File: src/rtl/lock_pkg.sv
// Shared state encoding, default parameters and sizing helper for the code lock.
package lock_pkg;

    typedef enum logic [2:0] {
        ST_IDLE,
        ST_ENTRY,
        ST_CHECK,
        ST_UNLOCK,
        ST_FAIL,
        ST_LOCKOUT
    } lock_state_e;

    localparam int unsigned DEF_CODE_LEN       = 4;
    localparam logic [3:0]  DEF_CODE           = 4'b1010;
    localparam int unsigned DEF_MAX_FAIL       = 3;
    localparam int unsigned DEF_UNLOCK_CYCLES  = 8;
    localparam int unsigned DEF_LOCKOUT_CYCLES = 16;
    localparam int unsigned DEF_ENTRY_TIMEOUT  = 32;

    // Fail counter is two bits wide and saturates here.
    localparam logic [1:0]  FAIL_SAT           = 2'd3;

    // Largest of three interval lengths; sizes the shared timer.
    function automatic int unsigned max_of3(input int unsigned a,
                                            input int unsigned b,
                                            input int unsigned c);
        int unsigned m;
        m = (a > b) ? a : b;
        return (m > c) ? m : c;
    endfunction

endpackage

File: src/rtl/lock_cycle_timer.sv
// Loadable down-counter; done_c is high while the count has reached zero.
module lock_cycle_timer
    import lock_pkg::*;
#(
    parameter int unsigned WIDTH = 8
) (
    input  logic             Clk,
    input  logic             Reset,
    input  logic             load,
    input  logic [WIDTH-1:0] load_value,
    output logic [WIDTH-1:0] count,
    output logic             done_c
);

    // Load takes priority; otherwise count down and hold at zero.
    always_ff @(posedge Clk or posedge Reset) begin
        if (Reset) begin
            count <= '0;
        end else if (load) begin
            count <= load_value;
        end else if (count != '0) begin
            count <= count - WIDTH'(1);
        end
    end

    assign done_c = (count == '0);

endmodule

File: src/rtl/lock_attempt_controller.sv
// Serial code-entry lock: collects CODE_LEN bits, unlocks on match, locks out
// after MAX_FAIL consecutive failures. One shared timer covers the entry
// timeout, the unlock window and the lockout window.
module lock_attempt_controller
    import lock_pkg::*;
#(
    parameter int unsigned          CODE_LEN       = DEF_CODE_LEN,
    parameter logic [CODE_LEN-1:0]  CODE           = CODE_LEN'(DEF_CODE),
    parameter int unsigned          MAX_FAIL       = DEF_MAX_FAIL,
    parameter int unsigned          UNLOCK_CYCLES  = DEF_UNLOCK_CYCLES,
    parameter int unsigned          LOCKOUT_CYCLES = DEF_LOCKOUT_CYCLES,
    parameter int unsigned          ENTRY_TIMEOUT  = DEF_ENTRY_TIMEOUT
) (
    input  logic       Clk,
    input  logic       Reset,
    input  logic       bit_valid,
    input  logic       bit_in,
    output logic       bit_ready,
    output logic       unlocked,
    output logic       fail_pulse,
    output logic       alarm,
    output logic [1:0] fail_count
);

    localparam int unsigned TIMER_W =
        $clog2(max_of3(UNLOCK_CYCLES, LOCKOUT_CYCLES, ENTRY_TIMEOUT) + 1);
    localparam int unsigned CNT_W   = $clog2(CODE_LEN + 1);

    lock_state_e         state_q, state_d;
    logic [CODE_LEN-1:0] code_q, code_d;
    logic [CNT_W-1:0]    bit_cnt_q, bit_cnt_d;
    logic [1:0]          fail_q, fail_d;
    logic                timer_load;
    logic [TIMER_W-1:0]  timer_value;
    logic [TIMER_W-1:0]  timer_count;
    logic                timer_done_c;
    logic                accept_c;
    logic                match_c;
    logic [1:0]          fail_inc_c;

    assign accept_c   = bit_valid && bit_ready;
    assign match_c    = (bit_cnt_q == CNT_W'(CODE_LEN)) && (code_q == CODE);
    assign fail_inc_c = (fail_q == FAIL_SAT) ? FAIL_SAT : fail_q + 2'd1;

    lock_cycle_timer #(
        .WIDTH      (TIMER_W)
    ) u_timer (
        .Clk        (Clk),
        .Reset      (Reset),
        .load       (timer_load),
        .load_value (timer_value),
        .count      (timer_count),
        .done_c     (timer_done_c)
    );

    // State, code shift register, bit count and consecutive-fail register.
    always_ff @(posedge Clk or posedge Reset) begin
        if (Reset) begin
            state_q   <= ST_IDLE;
            code_q    <= '0;
            bit_cnt_q <= '0;
            fail_q    <= '0;
        end else begin
            state_q   <= state_d;
            code_q    <= code_d;
            bit_cnt_q <= bit_cnt_d;
            fail_q    <= fail_d;
        end
    end

    // Next-state, datapath updates and timer loads.
    always_comb begin
        state_d     = state_q;
        code_d      = code_q;
        bit_cnt_d   = bit_cnt_q;
        fail_d      = fail_q;
        timer_load  = 1'b0;
        timer_value = '0;
        case (state_q)
            ST_IDLE: begin
                if (accept_c) begin
                    code_d      = CODE_LEN'({code_q, bit_in});
                    bit_cnt_d   = CNT_W'(1);
                    timer_load  = 1'b1;
                    timer_value = TIMER_W'(ENTRY_TIMEOUT - 1);
                    state_d     = (CODE_LEN == 1) ? ST_CHECK : ST_ENTRY;
                end
            end
            ST_ENTRY: begin
                if (accept_c) begin
                    code_d      = CODE_LEN'({code_q, bit_in});
                    bit_cnt_d   = bit_cnt_q + CNT_W'(1);
                    timer_load  = 1'b1;
                    timer_value = TIMER_W'(ENTRY_TIMEOUT - 1);
                    if (bit_cnt_q == CNT_W'(CODE_LEN - 1)) begin
                        state_d = ST_CHECK;
                    end
                end else if (timer_done_c) begin
                    // Short bit count makes this attempt a mismatch.
                    state_d = ST_CHECK;
                end
            end
            ST_CHECK: begin
                // Clearing here leaves code and count zero on arrival in IDLE.
                code_d     = '0;
                bit_cnt_d  = '0;
                timer_load = 1'b1;
                if (match_c) begin
                    fail_d      = '0;
                    timer_value = TIMER_W'(UNLOCK_CYCLES - 1);
                    state_d     = ST_UNLOCK;
                end else begin
                    fail_d = fail_inc_c;
                    if (32'(fail_inc_c) == MAX_FAIL) begin
                        timer_value = TIMER_W'(LOCKOUT_CYCLES - 1);
                        state_d     = ST_LOCKOUT;
                    end else begin
                        state_d = ST_FAIL;
                    end
                end
            end
            ST_UNLOCK: begin
                if (timer_done_c) begin
                    state_d = ST_IDLE;
                end
            end
            ST_FAIL: begin
                state_d = ST_IDLE;
            end
            ST_LOCKOUT: begin
                if (timer_done_c) begin
                    fail_d  = '0;
                    state_d = ST_IDLE;
                end
            end
            default: begin
                state_d = ST_IDLE;
            end
        endcase
    end

    // Registered outputs. bit_ready tracks the state it qualifies so the
    // handshake is exact; the status outputs are decoded from the current
    // state and counters, so they appear one cycle after the state.
    always_ff @(posedge Clk or posedge Reset) begin
        if (Reset) begin
            bit_ready  <= 1'b1;
            unlocked   <= 1'b0;
            fail_pulse <= 1'b0;
            alarm      <= 1'b0;
            fail_count <= '0;
        end else begin
            bit_ready  <= (state_d == ST_IDLE) || (state_d == ST_ENTRY);
            unlocked   <= (state_q == ST_UNLOCK);
            alarm      <= (state_q == ST_LOCKOUT);
            fail_pulse <= (state_q == ST_FAIL) ||
                          ((state_q == ST_LOCKOUT) &&
                           (timer_count == TIMER_W'(LOCKOUT_CYCLES - 1)));
            fail_count <= fail_q;
        end
    end

endmodule

File: config.mk
export PLATFORM = asap7
export DESIGN_NAME = lock_attempt_controller
export DESIGN_NICKNAME = d
export VERILOG_FILES = /design/src/rtl/lock_pkg.sv /design/src/rtl/lock_cycle_timer.sv /design/src/rtl/lock_attempt_controller.sv
export SDC_FILE = /design/constraint.sdc
export NUM_CORES = 1
export LEC_CHECK = 0
export ABC_AREA = 1
export CAP_MARGIN = 30
export CELL_PAD_IN_SITES_DETAIL_PLACEMENT = 1
export CELL_PAD_IN_SITES_GLOBAL_PLACEMENT = 2
export CORE_UTILIZATION = 47
export CORNER = WC
export CTS_CLUSTER_DIAMETER = 40
export DETAILED_ROUTE_END_ITERATION = 6
export DONT_BUFFER_PORTS = 1
export GPL_ROUTABILITY_DRIVEN = 0
export PLACE_DENSITY_LB_ADDON = 0.3
export SLEW_MARGIN = 10
export SYNTH_ARGS = -nofsm -noshare
export SYNTH_HDL_FRONTEND = slang
export SYNTH_SLANG_ARGS = --single-unit
File: constraint.sdc
# times in ps, capacitances in fF
create_clock -name Clk -period 680 [get_ports Clk]
set_clock_uncertainty 15 [all_clocks]
set_input_delay 136 -clock Clk [delete_from_list [all_inputs] [get_ports Clk]]
set_output_delay 136 -clock Clk [all_outputs]
set_load 1 [all_outputs]
Word level (Yosys, flattened, before mapping):

Cells that the tools add are included.
Widths: inputs -> output; s select.

* multiply operators: 0
* add/subtract/negate cells: 3
* muxes and demuxes: 25
* equality and inequality tests: 16
* shift-type cells: 0
* $lt $le $gt $ge: 0
* div/mod/pow operators: 0
* reductions and logical operators: 18
* bitwise logic cells: 0

Operator list (number)
* $mux 3: 8
* $mux 4: 3
* $mux 6: 2
* $pmux 3 s4: 1
* $pmux 5 s2: 1
* $eq 3x2->1 const B: 3
* $eq 3x3->1 const B: 3
* $pmux 3 s3: 1
* $pmux 4 s2: 1
* $eq 3x1->1 const B: 2
* $eq 6x4->1 const B: 1
* $logic_not 3->1: 2
* $logic_not 6->1: 1
* $mux 2: 3
* $ne 2x2->1 const B: 3
* $reduce_bool 2->1: 3
* $reduce_bool 6->1: 1
* $sub 6x1->6 const B: 1
* $mux 5: 1
* $eq 2x2->1 const B: 2
* $eq 4x4->1 const B: 1
* $pmux 2 s2: 1
* $reduce_and 2->1: 2
* $reduce_or 2->1: 2
* other kinds (9): 13

* memories kept: 0
* logic and storage cells: 72
* bits in writable memories: 0
* bits in latches: 0
* ROM bits: 0
* bits of input ports: 4
* flip-flop bits (word level): 24
* output and inout bits: 6

Depth between registers and ports, before layout:

Gate-level depths: netlist (run 1).

* depth after elaboration: 8
* depth in mapped cells: 7

Cells and area by module:

From an unflattened synthesis (run 1), not the netlist that was laid out.

* cells, all modules: 169
* area, all modules: 22.599 µm²

Modules (own cells, without submodules)
* lock_attempt_controller: area an instance 16.752 µm², instances 1, cells each 124
* lock_cycle_timer: area an instance 5.847 µm², instances 1, cells each 45

Worst setup path after synthesis (run 1):

OpenSTA, ideal clock, no wires.

* path type: input-to-reg
* from: input bit_valid
* to: register bit_cnt_q[1]
* path buffers: 0
* slack: 293.2 ps
* stages on the path: 7
* data arrival time: 336.8 ps
* setup time: 35.0 ps
* required time: 630.0 ps
* cells stage by stage: INVx1 -> NOR2x1 -> NAND2x2 -> INVx2 -> NOR2x1 -> OA21x2 -> NOR2x1

* word-level cells in the longest chain between the ends: 3
* elaborated cells between the ends (all ways): 4
* those cells by class: eq/ne (2); reduce/logical (2)

RTL lines
* start, declared: line lock_attempt_controller.sv:16 `input logic bit_valid,`
* $logic_and 1x1->1 *: line lock_attempt_controller.sv:41 `assign accept_c = bit_valid && bit_ready;`
* $ne 2x2->1 (no source line)
* $reduce_and 3->1 (no source line) *
* end signal, assigned: line lock_attempt_controller.sv:66 `bit_cnt_q <= bit_cnt_d;`
* end, declared: line lock_attempt_controller.sv:31 `logic [CNT_W-1:0] bit_cnt_q, bit_cnt_d;`

Mark *: on every way between the ends. The rest lies on a longest branch, timed or not.
A chain may end at the register's enable or synchronous reset.

Final worst setup path (run 1):

* from: register state_q[1]
* to: register fail_q[1]

* word-level cells in the longest chain between the ends: 3
* elaborated cells between the ends (all ways): 6
* those cells by class: eq/ne (3); mux (1); reduce/logical (2)

RTL lines
* start, declared: line lock_attempt_controller.sv:29 `lock_state_e state_q, state_d;`
* start signal, assigned: line lock_attempt_controller.sv:64 `state_q <= state_d;`
* $eq 3x3->1 / $eq 3x2->1 (equally long branches): line lock_attempt_controller.sv:79 `case (state_q)`
* $ne 2x2->1 (no source line) / $reduce_bool 2->1 (equally long branches)
* $reduce_and 2->1 (no source line)
* end signal, assigned: line lock_attempt_controller.sv:67 `fail_q <= fail_d;`
* end, declared: line lock_attempt_controller.sv:32 `logic [1:0] fail_q, fail_d;`

Parallel ways exist; a longest one is shown, timed or not.

==> results.yml, run 1 <==
job:
  cap_violations: 0
placement:
  place_inst: 209
  io_buffers: 0
  hpwl_um: 267.2
timing:
  rsz0062_at_grt: "no"
  fmax_ghz: 2.339
  final.period_utilization_pct: 62.87
  finalCriticalPeriod_ps: 427.5
  hold-worst-slack_ps: 45.65
  drv_slew: 0
  finalHoldViolCount: 0
  setup_tns_ps: 0
  slew_headroom_pct: 52.68
  worst_slew_pin_slew_ps: 151.4
  setup_viol: 0
global_route:
  grt_max_degree: 15
  grt_pass1_vias: 1126
  grt-ovfl-total: 0
  grtUsageTotal_pct: 5.832
  grt_pass1_wl_um: 555
synthesis:
  yosysTopAreaCellShare_pct: 43.09
  synth_cell_types: 31
  synthArstFlopShare_pct: 100.0
  netlist_area_sq_um: 21.11
  synth_area_leaders: "DFFASRHQNx1 43%, AOI21x1 6.6%, NAND2x1 6.6%"
  synth_seq_area_share_pct: 43.09
  synth_warnings: 1
  synth_common_cells: "24 x DFFASRHQNx1, 17 x INVx1, 16 x NAND2x1"
  syn_avg_cell_area_sq_um: 0.1497
  synth_top_area_cell: "DFFASRHQNx1"
  syn_inst: 141
  synth_most_common_cell: "DFFASRHQNx1"
  ys_dominant_reg_cell: "DFFASRHQNx1"
  ys_ff_latch: 24
worst_setup_path:
  end_kind: "flop"
  worstSetupPathType: "reg -> reg"
  cp.required_ps: 713
  startpoint_type: "flop"
  cp.arrival_ps: 460
  cp_max_fo: 8
clock_network:
  cts_tree: "built"
  cts_setup_buffers: 0
  clock_sinks: 24
  cts_max_level: 1
  worstSkewPairLatency_ps: 72
  clk_path_buf_depth: 2
  cts_made_buffers: 3
  clockRootBuffer: "BUFx2"
  clk_pin_slew_ps: 61
  cts_resized: 0
  hold_buffers: 0
route:
  ant_nets: 0
  wl_m2_um: 138
  vias: 1177
  drt_first_pass_iters: 2
  drcViolationCount: 0
  drt-initial-drc-count: 15
  routed_wl_um: 333
  m3_length_um: 171
  wire_per_inst_um: 1.571
  dr_wl_m4_um: 17
  vias_per_cell: 5.552
power:
  leakage_nw: 190.7
  p_per_area_nw_per_um2: 6512
  ir_drop_mv: 1.037
layout:
  fin_nets: 170
  drive_gt1_share_pct: 20.73
  diodes: 0
  fin_cells: 212
  area_growth_pct: 9.737
die:
  start_util_pct: 49.05
  die_y_um: 8.702
  die_x_um: 8.702
  coreArea_sq_um: 43.04
  row_count: 24
  dieArea_sq_um: 75.72
  io-pin-count: 10
run_status:
  status: "finished, final reports clean"
hold_path:
  hold_path_class: "in -> async"
[final timing paths]
check / start / end / slack, ps / cells after the start
worst max-delay path: state_q[1]$_DFF_PP0_ / fail_q[1]$_DFFE_PP0P_ / 252 / 6
worst min-delay path: Reset / state_q[2]$_DFF_PP0_ / 46 / 1
worst max register to register: state_q[1]$_DFF_PP0_ / fail_q[1]$_DFFE_PP0P_ / 252 / 6
worst min register to register: u_timer.count[5]$_DFFE_PP0P_ / u_timer.count[5]$_DFFE_PP0P_ / 67 / 1
max in group asynchronous: Reset / u_timer.count[4]$_DFFE_PP0P_ / 467 / 2
min in group Clk: u_timer.count[5]$_DFFE_PP0P_ / u_timer.count[5]$_DFFE_PP0P_ / 67 / 1
[per-layer routing]
| metal | GRT usage (%) | share of wire, % |
|---|---|---|
| M7 | 0 | 0 |
| M6 | 0 | 0 |
| M5 | 1.697 | 1.2 |
| M4 | 1.405 | 5.1 |
| M3 | 11.82 | 51 |
| M2 | 13.41 | 41 |
[worst max-delay path, stage by stage (launching register included)]
cell and delay (ps):
DFFASRHQNx1 154, NAND2x1 71, NOR2x2 44, INVx2 26, OAI21x1 31, AND2x2 45
NOR2x2 15
[where the power goes]
group | switching, mW | internal (mW)
registers | 0.0173 | 0.0493
clock network | 0.00918 | 0.00359
logic | 0.0407 | 0.0307
total | 0.0671 | 0.0836
[registers in the layout, indices dropped and copies added, names as in the netlist]
name,flops
alarm,1
bit_cnt_q,3
bit_ready,1
code_q,4
fail_count,2
fail_pulse,1
fail_q,2
state_q,3
u_timer.count,6
unlocked,1
[cells by family (layout without fill, tap and decap cells)]
group	after synthesis	in the layout	synth area share, %
other	1	24	0.2072
buffers and inverters	26	26	8.356
AND/OR/NAND/NOR	58	58	29.90
AO/OA/AOI/OAI	29	29	16.16
XOR/XNOR	3	3	2.279
flip-flops	24	24	43.09
[cell usage in the layout (no fill, tap or decap), drive strengths merged]
| cell type | synthesis | routed |
|---|---|---|
| AND3 | 6 | 6 |
| AOI211 | 3 | 3 |
| OR2 | 2 | 2 |
| DFFASRHQN | 24 | 24 |
| XOR2 | 2 | 2 |
| AND2 | 4 | 4 |
| NAND2 | 21 | 21 |
| NAND3 | 2 | 2 |
| NOR3 | 4 | 4 |
| AO21 | 5 | 5 |
| INV | 22 | 22 |
| OR4 | 1 | 1 |
| OR3 | 1 | 1 |
| OAI21 | 6 | 6 |
| TIEHI | 1 | 24 |
| NOR2 | 17 | 17 |
| BUF | 4 | 4 |
| OA21 | 3 | 3 |
| AOI21 | 12 | 12 |
| XNOR2 | 1 | 1 |
[through the flow]
stage                     power [mW]  setup WS [ps]  cell area [sq um]  utilization, %
final                         0.1509          252.5              23.17           53.83
after global placement        0.1381          265.6              22.95           53.32
after global routing          0.1573          235.6              23.17           53.83
after floorplan               0.1368          293.2              22.12               -
after CTS                     0.1518          252.8              23.17           53.83
after detailed placement      0.1393          258.7              22.95           53.32
[cell type report]
cell class,instances,area [sq um]
Tap cell,48,1.400
Sequential cell,24,9.098
Fill cell,309,19.87
Clock buffer,3,0.2187
Inverter,22,1.123
Multi-Input combinational cell,90,10.21
Timing Repair Buffer,1,0.07290
Tie cell,24,1.050
(Power assumes the default switching activity.)
==> run 2: changes to the inputs <==
ABC_AREA = 0   (was 1)
CORE_UTILIZATION = 42   (was 47)
clock period = 426 ps   (was 680 ps; I/O delays follow)
==> run 2 against run 1 <==
Effect of this change: global-route usage up 0.76 points; total power grew 60%; sequential share of layout area rose by 1.7 points; largest power group unchanged; design area decreased by 4.1%; sequential cell count unchanged; count of clock-buffer cells in the layout stayed put; die area rose by 2.1%; first-iteration DRC count increased by 120%; sequential power grew 40%; final cell count rose by 2.4%.
==> results.yml, run 2 <==
worst_setup_path:
  worstSetupPathType: "reg -> reg"
  cp.arrival_ps: 456
  end_kind: "flop"
  r2r-start: "state_q[2]$_DFF_PP0_"
  cp_max_fo: 7
  startpoint_type: "flop"
  cp.required_ps: 485
  startpoint: "state_q[2]$_DFF_PP0_"
  ff2ff_setup_slack_ps: 28
timing:
  slew_headroom_pct: 47.40
  finalCriticalPeriod_ps: 397.6
  setup_slack_ps: 28.42
  setup_tns_ps: 0
  fmax_ghz: 2.515
  finalHoldViolCount: 0
  rsz0062_at_grt: "no"
  worst_slew_pin_slew_ps: 168.3
  setup_viol: 0
  final.period_utilization_pct: 93.33
  drv_slew: 0
synthesis:
  synth_cell_types: 29
  synth_seq_area_share_pct: 46.92
  synth_area_leaders: "DFFASRHQNx1 47%, INVx1 5.2%, AND2x2 4.5%"
  synth_warnings: 1
  synth_top_area_cell: "DFFASRHQNx1"
  synthArstFlopShare_pct: 100.0
  synth_common_cells: "24 x DFFASRHQNx1, 23 x INVx1, 10 x AND2x2, 10 x AND3x1, 10 x AO21x1"
  yosysTopAreaCellShare_pct: 46.92
  ys_ff_latch: 24
  synth_most_common_cell: "DFFASRHQNx1"
  syn_inst: 139
  ys_dominant_reg_cell: "DFFASRHQNx1"
  netlist_area_sq_um: 19.39
  syn_avg_cell_area_sq_um: 0.1395
global_route:
  grt_pass1_vias: 1300
  grt-ovfl-total: 0
  grt_max_degree: 15
  grt_pass1_wl_um: 640
  grtUsageTotal_pct: 6.590
die:
  io-pin-count: 10
  row_count: 24
  die_x_um: 8.794
  die_y_um: 8.794
  start_util_pct: 44.33
  dieArea_sq_um: 77.33
  coreArea_sq_um: 43.74
route:
  routed_wl_um: 388
  vias_per_cell: 6.258
  wire_per_inst_um: 1.788
  vias: 1358
  drt-initial-drc-count: 33
  ant_nets: 0
  drt_first_pass_iters: 5
  drcViolationCount: 0
clock_network:
  clockRootBuffer: "BUFx2"
  worstSkewPairLatency_ps: 74
  cts_resized: 0
  cts_tree: "built"
  cts_made_buffers: 3
  clock_sinks: 24
  cts_max_level: 1
  clk_pin_slew_ps: 64
  clk_path_buf_depth: 2
layout:
  final_cell_mix: "24 x DFFASRHQNx1, 24 x TIEHIx1, 23 x INVx1, 11 x BUFx2"
  drive_gt1_share_pct: 25.44
  diodes: 0
  reg_top3: "u_timer.count (6), code_q (4)"
  regMostFlops: "u_timer.count"
  fin_nets: 174
  area_growth_pct: 14.59
  largest_register_ff_count: 6
power:
  ir_drop_mv: 1.803
  intPower_mw: 0.1471
  switching_share_pct: 38.99
  p_per_area_nw_per_um2: 10860
  comb_power_share_pct: 52.0
  p_clk_share_pct: 9.4
  pwr-share-seq_pct: 38.6
  leakage_nw: 194.1
  p_sw_mw: 0.09412
hold_path:
  hp-start: "bit_in"
  hold_path_class: "in -> reg"
job:
  cap_violations: 0
run_status:
  status: "finished, final reports clean"
placement:
  hpwl_um: 309.3
  pre_cts_ws_ps: 38.30
  io_buffers: 0
==> run 2: critical path, stage by stage, from the launching register on <==
cell and delay, ps:
DFFASRHQNx1 132, AND2x4 53, AO32x1 73, BUFx6f 44
AO21x1 32, AO32x1 47
==> run 2: per-layer routing <==
metal / up-vias / share of wire, % / track usage, % / wire length [um]
M1: 507 / - / - / -
M2: 770 / 37 / 14.19 / 143
M3: 72 / 54 / 14.34 / 211
M4: 9 / 7.0 / 1.662 / 27
M5: 0 / 1.3 / 1.571 / 5
M6: 0 / 0 / 0 / 0
M7: - / 0 / 0 / 0
==> run 2: cells by family (layout without fill, tap and decap cells) <==
| family | Yosys count | after routing | share of synthesized area (%) |
|---|---|---|---|
| xor gates and xnor gates | 1 | 1 | 0.8271 |
| and+or+nand+nor | 46 | 46 | 21.65 |
| AOI/OAI and AO/OA | 37 | 37 | 21.65 |
| buffers and inverters | 30 | 37 | 8.722 |
| DFF | 24 | 24 | 46.92 |
| other | 1 | 24 | 0.2256 |
==> run 2: layout make-up <==
cell class | count | area (sq um)
clock inverter | 1 | 0.07290
multi-input combinational | 84 | 8.558
sequential | 24 | 9.098
timing repair buffer | 10 | 0.8165
clock buffer | 3 | 0.2187
tie | 24 | 1.050
inverter | 23 | 1.006
fill | 297 | 21.52
tap | 48 | 1.400
==> run 2: final timing paths <==
check | to | depth (start not counted)
max | bit_cnt_q[1]$_DFFE_PP0P_ | 5
min | code_q[0]$_DFFE_PP0P_ | 2
max reg2reg | bit_cnt_q[1]$_DFFE_PP0P_ | 5
min reg2reg | code_q[3]$_DFFE_PP0P_ | 1
max in group asynchronous | code_q[3]$_DFFE_PP0P_ | 3
min in group asynchronous | unlocked$_DFF_PP0_ | 2
==> run 2: power by group through the flow <==
stage | logic, mW | registers [mW] | clock network, mW
floorplan | 0.111 | 0.0929 | 0
global placement | 0.123 | 0.0939 | 0
detailed placement | 0.125 | 0.0945 | 0
CTS | 0.126 | 0.0932 | 0.0233
global route | 0.132 | 0.0948 | 0.0244
finish | 0.126 | 0.0932 | 0.0227
==> run 2: through the flow <==
| stage | hold WS [ps] | util (%) | area, sq um | power (mW) | cells |
|---|---|---|---|---|---|
| global route | 2.664 | 50.80 | 22.22 | 0.2512 | 217 |
| floorplan | 70.72 | - | 20.40 | 0.2041 | 162 |
| detailed placement | 77.32 | 49.97 | 21.86 | 0.2196 | 212 |
| finish | 4.392 | 50.80 | 22.22 | 0.2414 | 217 |
| global placement | 73.77 | 49.97 | 21.86 | 0.2171 | 212 |
| CTS | 2.288 | 50.80 | 22.22 | 0.2420 | 217 |
==> run 2: timing repair <==
action | CTS | global route
hold endpoints to repair | 11 | 0
hold buffers | 1 | 0
setup buffers | 0 | 0
==> run 3: changes to the inputs <==
clock period = 440 ps   (was 426 ps; I/O delays follow)
==> run 3 against run 2 <==
Effect of this change: total power fell by 5.9%; critical path type unchanged; non-clock buffer count fell by 2; sequential power fell by 3.9%; critical endpoint is now fail_q[1]$_DFFE_PP0P_; largest cell class unchanged; final cell count fell by 1.4%.
==> results.yml, run 3 (same netlist as run 2, synthesis figures left out) <==
layout:
  area_growth_pct: 13.01
  regMostFlops: "u_timer.count"
  drive_gt1_share_pct: 24.10
  reg_top3: "u_timer.count (6), code_q (4)"
  fin_nets: 172
  final_cell_mix: "24 x DFFASRHQNx1, 24 x TIEHIx1, 23 x INVx1, 11 x BUFx2"
  largest_register_ff_count: 6
  fin_cells: 214
  diodes: 0
worst_setup_path:
  cp.arrival_ps: 447
  max_stage_delay_ps: 135
  worstSetupPathType: "reg -> reg"
  cp_max_fo: 5
  cp_top_family: "simple AND/OR/NAND/NOR gates"
  cp_slowest_cell: "DFFASRHQNx1"
  r2r-start: "bit_cnt_q[2]$_DFFE_PP0P_"
  startpoint: "bit_cnt_q[2]$_DFFE_PP0P_"
  path_cells: "OR2x2, OR5x1, AND2x2, AO221x1"
  cp.required_ps: 495
  startpoint_type: "flop"
  cp_num_buf_inv: 0
  end_kind: "flop"
clock_network:
  cts_setup_buffers: 0
  cts_max_level: 1
  hold_buffers: 0
  clk_pin_slew_ps: 58
  cts_tree: "built"
  clk_path_buf_depth: 2
  cts_resized: 0
  worstSkewPairLatency_ps: 71
  cts_made_buffers: 3
  clock_sinks: 24
  clockRootBuffer: "BUFx2"
route:
  drt-initial-drc-count: 44
  wire_per_inst_um: 1.762
  drcViolationCount: 0
  ant_nets: 0
  routed_wl_um: 377
  vias_per_cell: 6.364
  drt_first_pass_iters: 4
  vias: 1362
global_route:
  grt_pass1_wl_um: 611
  grt-ovfl-total: 0
  grt_pass1_vias: 1244
  grtUsageTotal_pct: 6.287
  grt_max_degree: 14
die:
  start_util_pct: 44.33
  die_x_um: 8.794
  dieArea_sq_um: 77.33
  die_y_um: 8.794
  row_count: 24
  coreArea_sq_um: 43.74
  io-pin-count: 10
run_status:
  status: "finished, final reports clean"
timing:
  final.period_utilization_pct: 89.20
  hold-worst-slack_ps: 8.713
  slew_headroom_pct: 42.52
  setup_viol: 0
  finalCriticalPeriod_ps: 392.5
  rsz0062_at_grt: "no"
  setup_tns_ps: 0
  fmax_ghz: 2.548
  worst_slew_pin_slew_ps: 183.9
  finalHoldViolCount: 0
  setup_slack_ps: 47.50
  drv_slew: 0
power:
  p_per_area_nw_per_um2: 10370
  p_total_mw: 0.2272
  ir_drop_mv: 1.611
  leakage_nw: 188.2
placement:
  place_inst: 211
  hpwl_um: 304.9
  io_buffers: 0
  pre_cts_ws_ps: 51.77
job:
  cap_violations: 0
hold_path:
  hold_path_class: "in -> async"
## run 3: worst paths after layout
kind / slack [ps] / depth (start not counted) / end
hold / removal: 9 / 1 / fail_pulse$_DFF_PP0_
setup reg to reg: 47 / 4 / fail_q[1]$_DFFE_PP0P_
setup / recovery: 47 / 4 / fail_q[1]$_DFFE_PP0P_
hold reg to reg: 76 / 1 / code_q[3]$_DFFE_PP0P_
min in group Clk: 13 / 2 / code_q[0]$_DFFE_PP0P_
max in group asynchronous: 265 / 2 / code_q[2]$_DFFE_PP0P_
## run 3: where the power goes
group          internal, mW  total (mW)  switching, mW
registers            0.0725      0.0896         0.0170
logic                0.0608       0.118         0.0572
clock network       0.00554      0.0195         0.0140
total                 0.139       0.227         0.0881
## run 3: final cells by class
| cell class | instances | area, sq um |
|---|---|---|
| sequential | 24 | 9.098 |
| clock buffer | 3 | 0.2187 |
| fill | 302 | 21.83 |
| inverter | 23 | 1.006 |
| tie | 24 | 1.050 |
| multi-input combinational | 84 | 8.558 |
| tap | 48 | 1.400 |
| timing repair buffer | 8 | 0.5832 |
## run 3: per-stage QoR
| stage | utilization (%) | area [sq um] |
|---|---|---|
| finish | 50.10 | 21.91 |
| global route | 50.10 | 21.91 |
| CTS | 50.10 | 21.91 |
| detailed placement | 49.60 | 21.70 |
| global placement | 49.60 | 21.70 |
| floorplan | - | 20.40 |
## run 3: worst register-to-register path, stage delays in order, from the launching register on
cell         delay (ps)
DFFASRHQNx1         135
OR2x2                50
OR5x1                97
AND2x2               46
AO221x1              49
## run 3: layer usage
layer  track usage [%]  wire [um]  up-vias
M7                   0          0        -
M6                   0          0        0
M5               1.740          7        0
M4               1.662         30       10
M3               12.90        189       76
M2               14.19        149      774
M1                   -          -      502
